`src/rtl/pipe_ctrl_pkg.sv`:
```
// Shared definitions for the pipeline stage-enable controller: FSM state
// encoding and the RISC-V major opcodes that decode also relies on.
package pipe_ctrl_pkg;

    typedef enum logic [1:0] {
        RUN        = 2'd0,
        LOAD_STALL = 2'd1,
        MEM_WAIT   = 2'd2
    } ctrl_state_t;

    localparam logic [6:0] OP_LOAD   = 7'b0000011;
    localparam logic [6:0] OP_BRANCH = 7'b1100011;
    localparam logic [6:0] OP_JAL    = 7'b1101111;
    localparam logic [6:0] OP_JALR   = 7'b1100111;

endpackage

```
`src/rtl/pipeline_ctrl_if.sv`:
```
// Bundle of pipeline-status inputs and stage-enable outputs between the core
// datapath (master) and the stage-enable controller (slave).
// Optional macro PIPE_PERF_COUNTERS_EN adds the stall_cycles / flush_count
// performance counters to the bundle.
interface pipeline_ctrl_if;

    logic        id_valid;
    logic [4:0]  id_rs1;
    logic [4:0]  id_rs2;
    logic        id_uses_rs1;
    logic        id_uses_rs2;
    logic        ex_valid;
    logic [6:0]  ex_opcode;
    logic [4:0]  ex_rd;
    logic        ex_redirect;
    logic        mem_req;
    logic        mem_ready;

    logic        if_en;
    logic        id_en;
    logic        ex_en;
    logic        mem_en;
    logic        id_flush;
    logic        ex_bubble;
    logic [1:0]  ctrl_state;

`ifdef PIPE_PERF_COUNTERS_EN
    logic [31:0] stall_cycles;
    logic [31:0] flush_count;

    modport master (
        output id_valid, id_rs1, id_rs2, id_uses_rs1, id_uses_rs2,
        output ex_valid, ex_opcode, ex_rd, ex_redirect, mem_req, mem_ready,
        input  if_en, id_en, ex_en, mem_en, id_flush, ex_bubble, ctrl_state,
        input  stall_cycles, flush_count
    );

    modport slave (
        input  id_valid, id_rs1, id_rs2, id_uses_rs1, id_uses_rs2,
        input  ex_valid, ex_opcode, ex_rd, ex_redirect, mem_req, mem_ready,
        output if_en, id_en, ex_en, mem_en, id_flush, ex_bubble, ctrl_state,
        output stall_cycles, flush_count
    );
`else
    modport master (
        output id_valid, id_rs1, id_rs2, id_uses_rs1, id_uses_rs2,
        output ex_valid, ex_opcode, ex_rd, ex_redirect, mem_req, mem_ready,
        input  if_en, id_en, ex_en, mem_en, id_flush, ex_bubble, ctrl_state
    );

    modport slave (
        input  id_valid, id_rs1, id_rs2, id_uses_rs1, id_uses_rs2,
        input  ex_valid, ex_opcode, ex_rd, ex_redirect, mem_req, mem_ready,
        output if_en, id_en, ex_en, mem_en, id_flush, ex_bubble, ctrl_state
    );
`endif

endinterface

```
`src/rtl/pipeline_ctrl_hazard_detect.sv`:
```
// Load-use hazard comparator: flags an ID instruction that reads the
// destination of a load currently in EX. Kept stand-alone so the forwarding
// unit can reuse the same comparison.
module hazard_detect
    import pipe_ctrl_pkg::*;
(
    input  logic       id_valid,
    input  logic [4:0] id_rs1,
    input  logic [4:0] id_rs2,
    input  logic       id_uses_rs1,
    input  logic       id_uses_rs2,
    input  logic       ex_valid,
    input  logic [6:0] ex_opcode,
    input  logic [4:0] ex_rd,
    output logic       load_hazard
);

    logic rs1_match;
    logic rs2_match;

    // x0 is hard-wired zero, so a load targeting it never creates a dependency
    always_comb begin
        rs1_match   = id_uses_rs1 && (id_rs1 == ex_rd);
        rs2_match   = id_uses_rs2 && (id_rs2 == ex_rd);
        load_hazard = id_valid && ex_valid && (ex_opcode == OP_LOAD) &&
                      (ex_rd != 5'd0) && (rs1_match || rs2_match);
    end

endmodule

```
`src/rtl/pipeline_ctrl.sv`:
```
// Stage-enable scheduler for the 5-stage core: load-use stalls, redirect
// flushes and data-memory freezes. Enables are combinational from the
// registered state and the current inputs.
// Optional macro PIPE_PERF_COUNTERS_EN adds stall/flush performance counters.
module pipeline_ctrl
    import pipe_ctrl_pkg::*;
#(
    parameter int LOAD_LAT = 1
) (
    input  logic           clk,
    input  logic           reset,
    pipeline_ctrl_if.slave bus
);

    localparam int CNT_W = $clog2(LOAD_LAT + 1);
    localparam logic [CNT_W-1:0] CNT_INIT = CNT_W'(LOAD_LAT - 1);
    localparam logic [CNT_W-1:0] CNT_ONE  = CNT_W'(1);

    ctrl_state_t     state;
    logic [CNT_W-1:0] cnt;

    logic load_hazard;
    logic mem_stall;
    logic redirect;

    logic if_en;
    logic id_en;
    logic ex_en;
    logic mem_en;
    logic id_flush;
    logic ex_bubble;

    hazard_detect u_hazard_detect (
        .id_valid    (bus.id_valid),
        .id_rs1      (bus.id_rs1),
        .id_rs2      (bus.id_rs2),
        .id_uses_rs1 (bus.id_uses_rs1),
        .id_uses_rs2 (bus.id_uses_rs2),
        .ex_valid    (bus.ex_valid),
        .ex_opcode   (bus.ex_opcode),
        .ex_rd       (bus.ex_rd),
        .load_hazard (load_hazard)
    );

    assign mem_stall = bus.mem_req && !bus.mem_ready;
    assign redirect  = bus.ex_valid && bus.ex_redirect;

    // State and remaining-stall counter; memory busy beats redirect beats hazard
    always_ff @(posedge clk or posedge reset) begin
        if (reset) begin
            state <= RUN;
            cnt   <= '0;
        end else begin
            case (state)
                RUN: begin
                    if (mem_stall) begin
                        state <= MEM_WAIT;
                    end else if (!redirect && load_hazard && (LOAD_LAT > 1)) begin
                        state <= LOAD_STALL;
                        cnt   <= CNT_INIT;
                    end
                end
                LOAD_STALL: begin
                    if (mem_stall) begin
                        state <= MEM_WAIT;
                    end else begin
                        cnt <= cnt - CNT_ONE;
                        if (cnt == CNT_ONE) begin
                            state <= RUN;
                        end
                    end
                end
                MEM_WAIT: begin
                    if (bus.mem_ready) begin
                        state <= (cnt != '0) ? LOAD_STALL : RUN;
                    end
                end
                default: begin
                    state <= RUN;
                    cnt   <= '0;
                end
            endcase
        end
    end

    // Stage enables from current state and inputs; everything low during reset
    always_comb begin
        if_en     = 1'b0;
        id_en     = 1'b0;
        ex_en     = 1'b0;
        mem_en    = 1'b0;
        id_flush  = 1'b0;
        ex_bubble = 1'b0;
        if (!reset) begin
            case (state)
                RUN: begin
                    if (mem_stall) begin
                        // whole pipe frozen
                    end else if (redirect) begin
                        {if_en, id_en, ex_en, mem_en} = 4'b1111;
                        id_flush  = 1'b1;
                        ex_bubble = 1'b1;
                    end else if (load_hazard) begin
                        ex_en     = 1'b1;
                        mem_en    = 1'b1;
                        ex_bubble = 1'b1;
                    end else begin
                        {if_en, id_en, ex_en, mem_en} = 4'b1111;
                    end
                end
                LOAD_STALL: begin
                    if (!mem_stall) begin
                        ex_en     = 1'b1;
                        mem_en    = 1'b1;
                        ex_bubble = 1'b1;
                    end
                end
                default: begin
                    // MEM_WAIT: frozen until the access completes
                end
            endcase
        end
    end

    assign bus.if_en      = if_en;
    assign bus.id_en      = id_en;
    assign bus.ex_en      = ex_en;
    assign bus.mem_en     = mem_en;
    assign bus.id_flush   = id_flush;
    assign bus.ex_bubble  = ex_bubble;
    assign bus.ctrl_state = state;

`ifdef PIPE_PERF_COUNTERS_EN
    logic [31:0] stall_cycles;
    logic [31:0] flush_count;

    // Free-running wrap-around counters of ID-stalled and flush cycles
    always_ff @(posedge clk or posedge reset) begin
        if (reset) begin
            stall_cycles <= '0;
            flush_count  <= '0;
        end else begin
            if (!id_en) begin
                stall_cycles <= stall_cycles + 32'd1;
            end
            if (id_flush) begin
                flush_count <= flush_count + 32'd1;
            end
        end
    end

    assign bus.stall_cycles = stall_cycles;
    assign bus.flush_count  = flush_count;
`endif

endmodule
```
`src/flat_wrapper.sv`:
```
// flat-port wrapper written by rule: the top's interface ports become plain ports
module pipeline_ctrl_flat import pipe_ctrl_pkg::*;
#(
    parameter int LOAD_LAT = 1
)
  (clk, reset, bus_id_valid, bus_id_rs1, bus_id_rs2, bus_id_uses_rs1, bus_id_uses_rs2, bus_ex_valid, bus_ex_opcode, bus_ex_rd, bus_ex_redirect, bus_mem_req, bus_mem_ready, bus_if_en, bus_id_en, bus_ex_en, bus_mem_en, bus_id_flush, bus_ex_bubble, bus_ctrl_state);
  pipeline_ctrl_if bus_i ();
  input  logic clk;
  input  logic reset;
  input wire logic [$bits(bus_i.id_valid)-1:0] bus_id_valid;
  input wire logic [$bits(bus_i.id_rs1)-1:0] bus_id_rs1;
  input wire logic [$bits(bus_i.id_rs2)-1:0] bus_id_rs2;
  input wire logic [$bits(bus_i.id_uses_rs1)-1:0] bus_id_uses_rs1;
  input wire logic [$bits(bus_i.id_uses_rs2)-1:0] bus_id_uses_rs2;
  input wire logic [$bits(bus_i.ex_valid)-1:0] bus_ex_valid;
  input wire logic [$bits(bus_i.ex_opcode)-1:0] bus_ex_opcode;
  input wire logic [$bits(bus_i.ex_rd)-1:0] bus_ex_rd;
  input wire logic [$bits(bus_i.ex_redirect)-1:0] bus_ex_redirect;
  input wire logic [$bits(bus_i.mem_req)-1:0] bus_mem_req;
  input wire logic [$bits(bus_i.mem_ready)-1:0] bus_mem_ready;
  output wire logic [$bits(bus_i.if_en)-1:0] bus_if_en;
  output wire logic [$bits(bus_i.id_en)-1:0] bus_id_en;
  output wire logic [$bits(bus_i.ex_en)-1:0] bus_ex_en;
  output wire logic [$bits(bus_i.mem_en)-1:0] bus_mem_en;
  output wire logic [$bits(bus_i.id_flush)-1:0] bus_id_flush;
  output wire logic [$bits(bus_i.ex_bubble)-1:0] bus_ex_bubble;
  output wire logic [$bits(bus_i.ctrl_state)-1:0] bus_ctrl_state;
  assign bus_i.id_valid = bus_id_valid;
  assign bus_i.id_rs1 = bus_id_rs1;
  assign bus_i.id_rs2 = bus_id_rs2;
  assign bus_i.id_uses_rs1 = bus_id_uses_rs1;
  assign bus_i.id_uses_rs2 = bus_id_uses_rs2;
  assign bus_i.ex_valid = bus_ex_valid;
  assign bus_i.ex_opcode = bus_ex_opcode;
  assign bus_i.ex_rd = bus_ex_rd;
  assign bus_i.ex_redirect = bus_ex_redirect;
  assign bus_i.mem_req = bus_mem_req;
  assign bus_i.mem_ready = bus_mem_ready;
  assign bus_if_en = bus_i.if_en;
  assign bus_id_en = bus_i.id_en;
  assign bus_ex_en = bus_i.ex_en;
  assign bus_mem_en = bus_i.mem_en;
  assign bus_id_flush = bus_i.id_flush;
  assign bus_ex_bubble = bus_i.ex_bubble;
  assign bus_ctrl_state = bus_i.ctrl_state;
  pipeline_ctrl #(.LOAD_LAT(LOAD_LAT)) u_core (.clk(clk), .reset(reset), .bus(bus_i));
endmodule
```
`config.mk`:
```
export PLATFORM = asap7
export DESIGN_NAME = pipeline_ctrl_flat
export DESIGN_NICKNAME = d
export VERILOG_FILES = /design/src/rtl/pipe_ctrl_pkg.sv /design/src/rtl/pipeline_ctrl_if.sv /design/src/rtl/pipeline_ctrl_hazard_detect.sv /design/src/rtl/pipeline_ctrl.sv /design/src/flat_wrapper.sv
export SDC_FILE = /design/constraint.sdc
export NUM_CORES = 1
export LEC_CHECK = 0
export BUFFER_PORTS_ARGS = -buffer_cell BUFx4_ASAP7_75t_R
export CAP_MARGIN = 20
export CELL_PAD_IN_SITES_DETAIL_PLACEMENT = 1
export CELL_PAD_IN_SITES_GLOBAL_PLACEMENT = 1
export CORE_UTILIZATION = 24
export CORNER = BC
export DETAILED_ROUTE_END_ITERATION = 7
export GPL_TIMING_DRIVEN = 0
export MAX_ROUTING_LAYER = M5
export PLACE_DENSITY_LB_ADDON = 0.25
export RECOVER_POWER = 25
export SLEW_MARGIN = 10
export SYNTH_ARGS = -nofsm -noshare
export SYNTH_HDL_FRONTEND = slang
export SYNTH_SLANG_ARGS = --single-unit
```
`constraint.sdc`:
```
# times in ps, capacitances in fF
create_clock -name clk -period 150 [get_ports clk]
set_input_delay 22.5 -clock clk [delete_from_list [all_inputs] [get_ports clk]]
set_output_delay 22.5 -clock clk [all_outputs]
set_load 0.5 [all_outputs]
```
[After elaboration in Yosys (flattened, before gate mapping)]
Index checks and enable logic that the tools add are counted.
Word-level totals
  register bits: 3
  bits in latches: 0
  bits in read-only memories: 0
  bits of input ports: 31
  word-level logic and storage cells: 54
  output and inout bits: 8
  memory bits (writable): 0
  memories kept: 0
Cells by class
  reduce and logical (&&, ||, !) cells: 16
  $lt $le $gt $ge: 0
  shifts and indexed selects: 0
  multiply operators: 0
  divide/modulo/power cells: 0
  add/sub/neg operators: 1
  equality and inequality tests: 9
  bitwise operators: 1
  muxes and demuxes: 25
Operators with widths (count)
  $mux W1: 18
  $eq A5 B5 Y1: 2
  $logic_and A1 B1 Y1: 8
  $mux W2: 4
  $eq A7 B2 Y1 const B: 1
  $pmux W2 S3: 1
  $reduce_bool A5 Y1: 1
  $ne A2 B2 Y1 const B: 2
  $pmux W1 S2: 2
  $reduce_or A2 Y1: 2
  $ne A3 B1 Y1 const B: 1
  $reduce_and A3 Y1: 1
  $eq A2 B1 Y1 const B: 1
  $eq A2 B2 Y1 const B: 1
  $logic_not A2 Y1: 1
  $ne A2 B1 Y1 const B: 1
  $reduce_and A2 Y1: 1
  $logic_not A1 Y1: 1
  $logic_or A1 B1 Y1: 1
  $not A1 Y1: 1
  $sub A1 B1 Y1 const B: 1

[Logic depth before layout (Yosys ltp)]
Gate-level depths: netlist (run 1).
  depth after elaboration: 9
  depth in mapped cells: 6
  gate-level depth less buffers: 5

[By module]
From an unflattened synthesis (run 1), not the netlist that was laid out.
Unflattened totals
  cell total of the unflattened synthesis: 50
  area total of the unflattened synthesis: 6.138 um^2
Modules (own cells, without submodules)
  pipeline_ctrl: area an instance 3.383 um^2, cells an instance 29, seq. area each 1.137 um^2, times used 1
  hazard_detect: area an instance 2.756 um^2, cells an instance 21, seq. area each 0.000 um^2, times used 1

[Worst setup path after synthesis (run 1)]
No wires, ideal clock.
  path kind: register -> output
  from: register u_core.state[1] (netlist: u_core.bus.ctrl_state[1])
  to: output port bus_if_en
  path slack: -2.0 ps
  data required time: 127.5 ps
  stages on the path, launching flop included: 6
  buffers on the path: 1
  arrival: 129.5 ps
  cell sequence: DFFASRHQNx1 -> INVx1 -> AO21x1 -> OR3x1 -> AOI21x1 -> BUFx2
Between the ends
  longest elaborated chain between the ends: 3
RTL lines
  start, declared: RTL line pipeline_ctrl.sv:19  | ctrl_state_t state;
  start signal, assigned: RTL line pipeline_ctrl.sv:75  | state <= (cnt != '0) ? LOAD_STALL : RUN;
  $logic_not A2 Y1
  $mux W1 (2 in a row)
  end, declared: RTL line flat_wrapper.sv:21  | output wire logic [$bits(bus_i.if_en)-1:0] bus_if_en;
No other way between the ends.

[Final worst setup path (run 1)]
  from: register u_core.state[1] (netlist: u_core.bus.ctrl_state[1])
  to: output port bus_if_en
Between the ends
  longest elaborated chain between the ends: 3
RTL lines
  $logic_not A2 Y1: RTL line pipeline_ctrl.sv:95  | case (state)
  $mux W1: RTL line pipeline_ctrl.sv:95
  $mux W1: RTL line pipeline_ctrl.sv:94  | if (!reset) begin
No other way between the ends.

==> qor.csv, run 1 <==
stage,metric,value,unit
final_layout,"commonest non-fill, non-tap cell in the layout",BUFx4,
clock_tree,clock-pin transition on the worst setup and hold timing paths,7,ps
synthesis,Syn Inst Count,50,
global_routing,remaining global-route overflow,0,
worst_hold_path,path type of the worst min-delay path,in -> async,
final_layout,Layout Nets,129,
die,CORE AREA,22.3,um^2
critical_path,CP top delay family,flip-flops,
timing,RSZ-0062 raised after global routing,yes,
final_layout,most frequent cells in the layout,"36 x BUFx4, 10 x XNOR2x2, 8 x INVx1, 5 x BUFx2",
route,Pre-Repair DR Iteration Count,2,
final_layout,register area,1.14,um^2
final_layout,Final Non-Filler Cells,131,
timing,Hold Slack,6.24,ps
timing,final setup violation count,6,
timing,post-route minimum period,184,ps
critical_path,CP Buf/Inv Count,3,
timing,max-slew headroom at the worst pin,88.0,%
placement,Area after DPL,10.7,um^2
run_status,failing checks,setup timing,
synthesis,sequential area share after synthesis,19.7,%
synthesis,"FF+latch count, synth",3,
clock_tree,CTS HTree Levels,1,
route,Iter 0 DRT Violations,16,
critical_path,Startpoint Class,flop,
timing,max-slew violation count,0,
final_layout,"Design Area, Final",11.4,um^2
die,die span in y,6.90,um
global_routing,largest net degree at the start of global routing,6,
critical_path,endpoint type of the worst setup path,output pin,
critical_path,critical path type,reg -> out,
die,row cnt,17,
pwr,IR Drop Worst-Case VDD,4560,uV
pwr,leakage,7.23,nW
final_layout,area of the multi-input gates,4.17,um^2
run_status,outcome,"finished, violations left",
timing,Slew @ Worst Pin,38.4,ps
die,Top Ports,39,
placement,routability cong.,0.482,
critical_path,CP max FO,3,
pwr,PD cells,17600,nW/um^2
run,Max Cap Violations,0,
placement,Port Buffers,38,
critical_path,"slowest stage delay, CP",41,ps
synthesis,yosys warns,1,
critical_path,CP max stage cell,DFFASRHQNx1,
timing,Final Hold Viols,0,
clock_tree,TritonCTS Buffers,3,
final_layout,Area Growth Syn to Fin,98.0,%
timing,Fmax achieved,5440,MHz
final_layout,fillcell total,179,
global_routing,first-pass GRT wire length,292,um
die,starting density of the core,25.9,%
timing,setup skew after layout,0.855,ps
route,Routed WL,165,um
final_layout,ant diodes,0,
clock_tree,Skew-Pair Late Insertion Delay,25,ps
die,Die W,6.90,um
timing,setup TNS,-157,ps
critical_path,WP data arrival,161,ps
die,Die ar.,47.7,um^2
route,routed len/inst,1.26,um
placement,dpl ws,-37.1,ps
critical_path,WP data required,128,ps
timing,Final Cycle Share,123,%
critical_path,"setup slack, reg-to-reg",9,ps
route,DR DRC count,0,
critical_path,worst r2r src,u_core.bus.ctrl_state[1],
synthesis,number of distinct library cells after synthesis,18,
synthesis,"Avg Cell Area, Syn",0.115,um^2
global_routing,global-route usage over all layers,6.15,%
timing,slack of the critical path,-33.8,ps
final_layout,share of cells above drive strength 1,64.9,%
critical_path,R2R cell count,5,
synthesis,synthesized area,5.77,um^2
route,DR vias,596,
clock_tree,Clock Sink Count,3,
final_layout,Util after Layout,51.2,%
pwr,"Power, Total",0.201,mW
critical_path,worst-path cell chain,INVx1 -> AO21x2 -> OR3x1 -> AOI21x1 -> BUFx3 -> BUFx6f,
placement,Cells after DPL,124,
clock_tree,Root Driver,BUFx2,
clock_tree,clk buf depth,2,
route,ANT nets after route,0,
global_routing,vias in the first global route,715,
clock_tree,CTS tree,done,
route,vias per inst,4.55,
critical_path,worst r2r dst,u_core.bus.ctrl_state[0],
placement,HPWL Detailed,152,um
==> Yosys cell counts <==
library cell | count | area [um^2]
XNOR2x2 | 10 | 1.60
INVx1 | 8 | 0.350
NAND2x1 | 4 | 0.350
AND3x1 | 3 | 0.262
DFFASRHQNx1 | 3 | 1.14
NOR2x1 | 3 | 0.262
AND2x2 | 2 | 0.175
AND4x1 | 2 | 0.204
AND5x1 | 2 | 0.233
AO21x1 | 2 | 0.175
BUFx2 | 2 | 0.146
OA21x2 | 2 | 0.204
OR3x1 | 2 | 0.175
AOI21x1 | 1 | 0.117
OAI21x1 | 1 | 0.117
OR4x1 | 1 | 0.102
OR5x1 | 1 | 0.117
TIEHIx1 | 1 | 0.0437
==> per-layer routing <==
layer / wire, um / vias to the layer above / global-route usage (%)
M6: 0 / 0 / -
M5: 25 / 0 / 4.38
M4: 14 / 24 / 2.32
M3: 67 / 44 / 8.45
M1: - / 255 / -
M7: 0 / - / -
M2: 57 / 273 / 8.40
==> cells by family (layout without fill, tap and decap cells) <==
group	after synthesis	after routing	share of synthesized area, %
other cells	1	3	0.758
compound gates	6	6	10.6
simple gates	20	20	32.6
flops	3	3	19.7
xor+xnor	10	10	27.8
buf+inv	10	55	8.59
==> worst register-to-register path, stage delays in order (launching register included) <==
cell and delay (ps):
DFFASRHQNx1 41, INVx1 12, AO21x2 21, BUFx3 15, OR3x1 26, NAND2x1 12
==> area by class of cell <==
type                            count  share of cell area (%)
Clock buffer                        4                    2.55
Multi-Input combinational cell     36                    36.5
Timing Repair Buffer               41                    36.7
Tap cell                           34                    8.67
Tie cell                            3                    1.15
Sequential cell                     3                    9.95
Buffer                              2                    1.40
Inverter                            8                    3.06
==> report_power, final <==
group	internal [mW]	switching (mW)	total, mW
clock network	0.0347	0.0155	0.0502
registers	0.0344	0.00578	0.0402
logic	0.0731	0.0372	0.110
==> repair_timing <==
| action | in CTS | in global routing |
|---|---|---|
| hold buffers | 0 | 0 |
| pin swaps | 2 | 1 |
| gates resized for setup | 5 | 0 |
| setup buffers | 3 | 0 |
| setup endpoints to repair | 6 | 6 |
==> sequential cells by signal, indices dropped and copies added, names as in the netlist <==
name	flops
u_core.bus.ctrl_state	2
u_core.cnt	1
==> worst max-delay path by stage <==
stage	startpoint	end	depth (start not counted)
6_report	u_core.bus.ctrl_state[1]	bus_if_en	6
5_1_grt	u_core.bus.ctrl_state[1]	bus_if_en	6
4_1_cts	u_core.bus.ctrl_state[1]	bus_if_en	6
3_5_place_dp	bus_ex_opcode[2]	bus_if_en	8
3_3_place_gp	bus_ex_opcode[2]	bus_if_en	8
2_1_floorplan	u_core.bus.ctrl_state[1]	bus_if_en	5
No activity file was read; power rests on OpenSTA's default activity.
==> run 2, diff against run 1 <==
--- a/config.mk
+++ b/config.mk
@@ -5,11 +5,12 @@
 export SDC_FILE = /design/constraint.sdc
 export NUM_CORES = 1
 export LEC_CHECK = 0
+export ABC_CLOCK_PERIOD_IN_PS = 210
 export BUFFER_PORTS_ARGS = -buffer_cell BUFx4_ASAP7_75t_R
 export CAP_MARGIN = 20
 export CELL_PAD_IN_SITES_DETAIL_PLACEMENT = 1
 export CELL_PAD_IN_SITES_GLOBAL_PLACEMENT = 1
-export CORE_UTILIZATION = 24
+export CORE_UTILIZATION = 26
 export CORNER = BC
 export DETAILED_ROUTE_END_ITERATION = 7
 export GPL_TIMING_DRIVEN = 0
==> constraint.sdc (replaced) <==
# times in ps, capacitances in fF
create_clock -name clk -period 210 [get_ports clk]
set_input_delay 31.5 -clock clk [delete_from_list [all_inputs] [get_ports clk]]
set_output_delay 31.5 -clock clk [all_outputs]
set_load 0.5 [all_outputs]
==> qor.csv, run 2 (same netlist as run 1, synthesis figures left out) <==
stage,metric,value,unit
die,Top Ports,39,
placement,Port Buffers,38,
clock_tree,Skew-Pair Late Insertion Delay,25,ps
critical_path,CP max stage cell,AND5x1,
global_routing,global-route usage over all layers,6.36,%
clock_tree,Clock Sink Count,3,
timing,post-route minimum period,205,ps
die,row cnt,17,
pwr,IR Drop Worst-Case VDD,2330,uV
timing,Fmax achieved,4870,MHz
timing,max-slew violation count,0,
global_routing,largest net degree at the start of global routing,6,
timing,setup TNS,0,ps
placement,HPWL Detailed,153,um
route,routed len/inst,1.26,um
route,Iter 0 DRT Violations,8,
timing,Final Cycle Share,97.7,%
pwr,Clk pwr share,26.0,%
clock_tree,CTS HTree Levels,1,
final_layout,Final Non-Filler Cells,129,
die,starting density of the core,27.1,%
critical_path,Levels on crit path,8,
critical_path,R2R cell count,4,
timing,Final Hold Viols,0,
global_routing,global routing's busiest layer,M3,
final_layout,"commonest non-fill, non-tap cell in the layout",BUFx4,
pwr,"Power, Total",0.139,mW
route,Routed WL,162,um
clock_tree,CTS tree,done,
critical_path,CP max FO,2,
final_layout,share of cells above drive strength 1,63.2,%
clock_tree,clk buf depth,2,
clock_tree,Root Driver,BUFx2,
pwr,leakage,6.91,nW
die,Die ar.,45.1,um^2
global_routing,remaining global-route overflow,0,
final_layout,Area Growth Syn to Fin,92.7,%
final_layout,ant diodes,0,
pwr,Sw Pwr,0.0411,mW
pwr,PD cells,12500,nW/um^2
pwr,Sequential Power Share,20.7,%
critical_path,WP data required,179,ps
route,DR vias,587,
critical_path,endpoint type of the worst setup path,output pin,
critical_path,worst-path cell chain,BUFx4 -> NOR2x1 -> AND5x1 -> AND5x1 -> OA21x2 -> AOI21x1 -> BUFx2 -> BUFx4,
route,vias per inst,4.55,
global_routing,vias in the first global route,713,
final_layout,fillcell total,181,
timing,final setup violation count,0,
placement,routability cong.,0.507,
timing,Slew @ Worst Pin,40.3,ps
route,Pre-Repair DR Iteration Count,2,
clock_tree,TritonCTS Buffers,3,
route,DR DRC count,0,
global_routing,M3 Usage GRT,9.52,%
critical_path,"slowest stage delay, CP",30,ps
timing,setup skew after layout,0.770,ps
critical_path,WP data arrival,174,ps
clock_tree,cts hold-fix bufs,0,
die,CORE AREA,21.3,um^2
timing,RSZ-0062 raised after global routing,no,
critical_path,critical path type,in -> out,
run_status,outcome,completed,
timing,max-slew headroom at the worst pin,87.4,%
pwr,Comb power frac,53.2,%
global_routing,GRT M4 Usage,2.53,%
final_layout,Largest register FFs,2,
critical_path,CP top delay family,simple AND/OR/NAND/NOR gates,
route,ANT nets after route,0,
final_layout,Layout Nets,127,
timing,Hold Slack,14.1,ps
run,Max Cap Violations,0,
critical_path,Startpoint Class,primary input,
clock_tree,clock-pin transition on the worst setup and hold timing paths,7,ps
global_routing,first-pass GRT wire length,263,um
die,die span in y,6.71,um
placement,Cells after DPL,124,
pwr,Internal,0.0984,mW
critical_path,CP Buf/Inv Count,3,
final_layout,most frequent cells in the layout,"38 x BUFx4, 10 x XNOR2x2, 8 x INVx1, 6 x BUFx2, 4 x NAND2x1",
global_routing,GR Util M2,6.77,%
die,Die W,6.71,um
pwr,switching share of power,29.4,%
worst_hold_path,path type of the worst min-delay path,in -> async,
-- run 2: final cells by class --
| class | count | area, um^2 | area share [%] |
|---|---|---|---|
| inverters | 8 | 0.350 | 3.15 |
| well taps | 34 | 0.991 | 8.91 |
| tie cells | 3 | 0.131 | 1.18 |
| clock buffers | 4 | 0.292 | 2.62 |
| plain buffers | 2 | 0.146 | 1.31 |
| flip-flops and latches | 3 | 1.14 | 10.2 |
| repair buffers | 39 | 3.97 | 35.6 |
| multi-input cells | 36 | 4.11 | 37.0 |
-- run 2: per-layer routing --
layer	vias to the layer above	wire, um
M1	251	-
M2	260	44
M3	48	66
M4	28	17
M5	0	33
M6	0	0
M7	-	0
-- run 2: worst reg2reg max path: cells and delay by family, from the launching register on --
family	cells	stage delay, ps
compound gates	1	22
flops	1	42
simple gates	2	38
buf+inv	1	12
-- run 2: repair_timing --
item / 4_1_cts / 5_1_grt
setup buffers: 1 / 0
endpoints found under the setup margin: 1 / 1
pin swaps: 0 / 1
resized for setup: 0 / 1
-- run 2: worst paths after layout --
| kind | from | to | slack, ps |
|---|---|---|---|
| max in group asynchronous | reset | u_core.bus.ctrl_state[0] | 186 |
| min reg2reg | u_core.cnt | u_core.bus.ctrl_state[0] | 45 |
| min | reset | u_core.cnt | 14 |
| min in group clk | bus_mem_ready | u_core.bus.ctrl_state[1] | 35 |
| max | bus_ex_opcode[2] | bus_if_en | 5 |
| max reg2reg | u_core.bus.ctrl_state[1] | u_core.bus.ctrl_state[0] | 82 |
-- run 2: stage by stage --
step	setup WS, ps	util (%)	instance area [um^2]
global placement	4.12	50.3	10.7
global route	0.829	52.2	11.1
floorplan	42.5	-	5.86
detailed placement	3.91	50.3	10.7
CTS	3.80	52.1	11.1
finish	4.77	52.2	11.1
-- run 2: power groups by stage --
stage                     logic (mW)  registers [mW]  clock network (mW)
final                         0.0743          0.0289              0.0363
after global routing          0.0778          0.0292              0.0378
after CTS                     0.0750          0.0289              0.0363
after detailed placement      0.0732          0.0296                   0
after global placement        0.0721          0.0295                   0
after floorplan               0.0375          0.0291                   0
==> run 3, diff against run 2 <==
--- a/config.mk
+++ b/config.mk
@@ -5,7 +5,7 @@
 export SDC_FILE = /design/constraint.sdc
 export NUM_CORES = 1
 export LEC_CHECK = 0
-export ABC_CLOCK_PERIOD_IN_PS = 210
+export ABC_CLOCK_PERIOD_IN_PS = 233
 export BUFFER_PORTS_ARGS = -buffer_cell BUFx4_ASAP7_75t_R
 export CAP_MARGIN = 20
 export CELL_PAD_IN_SITES_DETAIL_PLACEMENT = 1
==> constraint.sdc (replaced) <==
# times in ps, capacitances in fF
create_clock -name clk -period 233 [get_ports clk]
set_input_delay 34.95 -clock clk [delete_from_list [all_inputs] [get_ports clk]]
set_output_delay 34.95 -clock clk [all_outputs]
set_load 0.5 [all_outputs]
==> qor.csv, run 3 (same netlist as run 1, synthesis figures left out) <==
stage,metric,value,unit
route,Pre-Repair DR Iteration Count,2,
clock_tree,CTS tree,done,
timing,Final Hold Viols,0,
die,row cnt,17,
timing,Fmax achieved,4660,MHz
critical_path,CP max FO,4,
global_routing,first-pass GRT wire length,259,um
route,routed len/inst,1.26,um
route,DR vias,583,
global_routing,vias in the first global route,705,
route,Iter 0 DRT Violations,8,
clock_tree,TritonCTS Buffers,3,
clock_tree,CTS HTree Levels,1,
timing,Final Cycle Share,92.0,%
route,vias per inst,4.55,
pwr,PD cells,11300,nW/um^2
clock_tree,Skew-Pair Late Insertion Delay,25,ps
final_layout,share of cells above drive strength 1,61.7,%
die,die span in y,6.71,um
route,DR DRC count,0,
timing,setup TNS,0,ps
timing,max-slew violation count,0,
timing,final setup violation count,0,
global_routing,global-route usage over all layers,6.28,%
global_routing,M3 Usage GRT,9.30,%
run_status,outcome,completed,
timing,post-route minimum period,214,ps
placement,dpl ws,20.0,ps
final_layout,Area Growth Syn to Fin,90.9,%
clock_tree,clk buf depth,2,
final_layout,ant diodes,0,
clock_tree,post-cts gate resize count,0,
final_layout,"commonest non-fill, non-tap cell in the layout",BUFx4,
worst_hold_path,path type of the worst min-delay path,in -> async,
route,ANT nets after route,0,
pwr,IR Drop Worst-Case VDD,1980,uV
die,Die W,6.71,um
placement,routability cong.,0.507,
die,CORE AREA,21.3,um^2
die,Top Ports,39,
global_routing,GRT M4 Usage,2.53,%
timing,slack of the critical path,18.6,ps
global_routing,global routing's busiest layer,M3,
die,starting density of the core,27.1,%
timing,RSZ-0062 raised after global routing,no,
final_layout,most frequent cells in the layout,"38 x BUFx4, 10 x XNOR2x2, 8 x INVx1, 6 x BUFx2, 4 x NAND2x1",
final_layout,Layout Nets,126,
route,Routed WL,161,um
critical_path,WP data required,198,ps
critical_path,endpoint type of the worst setup path,output pin,
critical_path,WP data arrival,179,ps
global_routing,largest net degree at the start of global routing,6,
die,Die ar.,45.1,um^2
clock_tree,Root Driver,BUFx2,
global_routing,GR Util M2,6.68,%
critical_path,critical path type,reg -> out,
run,Max Cap Violations,0,
timing,Slew @ Worst Pin,41.2,ps
global_routing,remaining global-route overflow,0,
timing,setup skew after layout,0.770,ps
clock_tree,Clock Sink Count,3,
final_layout,Largest register FFs,2,
placement,Area after DPL,10.7,um^2
clock_tree,cts hold-fix bufs,0,
critical_path,R2R cell count,4,
pwr,leakage,6.80,nW
placement,HPWL Detailed,153,um
clock_tree,clock-pin transition on the worst setup and hold timing paths,7,ps
clock_tree,post-CTS setup buffers,0,
timing,max-slew headroom at the worst pin,87.1,%
critical_path,Startpoint Class,flop,
final_layout,"Design Area, Final",11.0,um^2
placement,Port Buffers,38,
run 3: path summary, 6_finish.rpt:
path	from	endpoint	slack [ps]
setup / recovery	u_core.bus.ctrl_state[1]	bus_if_en	19
hold / removal	reset	u_core.cnt	17
max in group asynchronous	reset	u_core.bus.ctrl_state[0]	205
setup reg to reg	u_core.bus.ctrl_state[1]	u_core.bus.ctrl_state[0]	98
hold reg to reg	u_core.cnt	u_core.bus.ctrl_state[0]	45
min in group clk	bus_mem_ready	u_core.bus.ctrl_state[1]	38
run 3: layer usage:
layer / wire [um] / up-vias
M7: 0 / -
M1: - / 249
M5: 33 / 0
M2: 44 / 260
M6: 0 / 0
M3: 66 / 46
M4: 17 / 28
run 3: worst max-delay path, cell delays in order (launching register included):
cell         delay, ps
DFFASRHQNx1         47
INVx1               13
AO21x1              23
OR3x1               27
AOI21x1             13
BUFx2               14
BUFx4               16
run 3: area by class of cell:
cell class	instances	area, um^2
Tie cell	3	0.131
Fill cell	179	10.3
Tap cell	34	0.991
Inverter	8	0.350
Timing Repair Buffer	38	3.88
Buffer	2	0.146
Clock buffer	4	0.292
Multi-Input combinational cell	36	4.10
Sequential cell	3	1.14
run 3: per-stage QoR:
stage | utilization, % | hold slack, ps | power (mW) | std cells
2_1_floorplan | - | 25.7 | 0.0599 | 52
3_3_place_gp | 50.3 | 45.2 | 0.0915 | 124
3_5_place_dp | 50.3 | 45.5 | 0.0926 | 124
4_1_cts | 51.7 | 17.8 | 0.125 | 128
5_1_grt | 51.7 | 17.8 | 0.129 | 128
6_report | 51.7 | 17.5 | 0.125 | 128
run 3: report_power, final:
| part | switching (mW) | internal (mW) | total (mW) |
|---|---|---|---|
| Combinational | 0.0222 | 0.0432 | 0.0654 |
| Clock | 0.0103 | 0.0224 | 0.0327 |
| Sequential | 0.00428 | 0.0222 | 0.0264 |
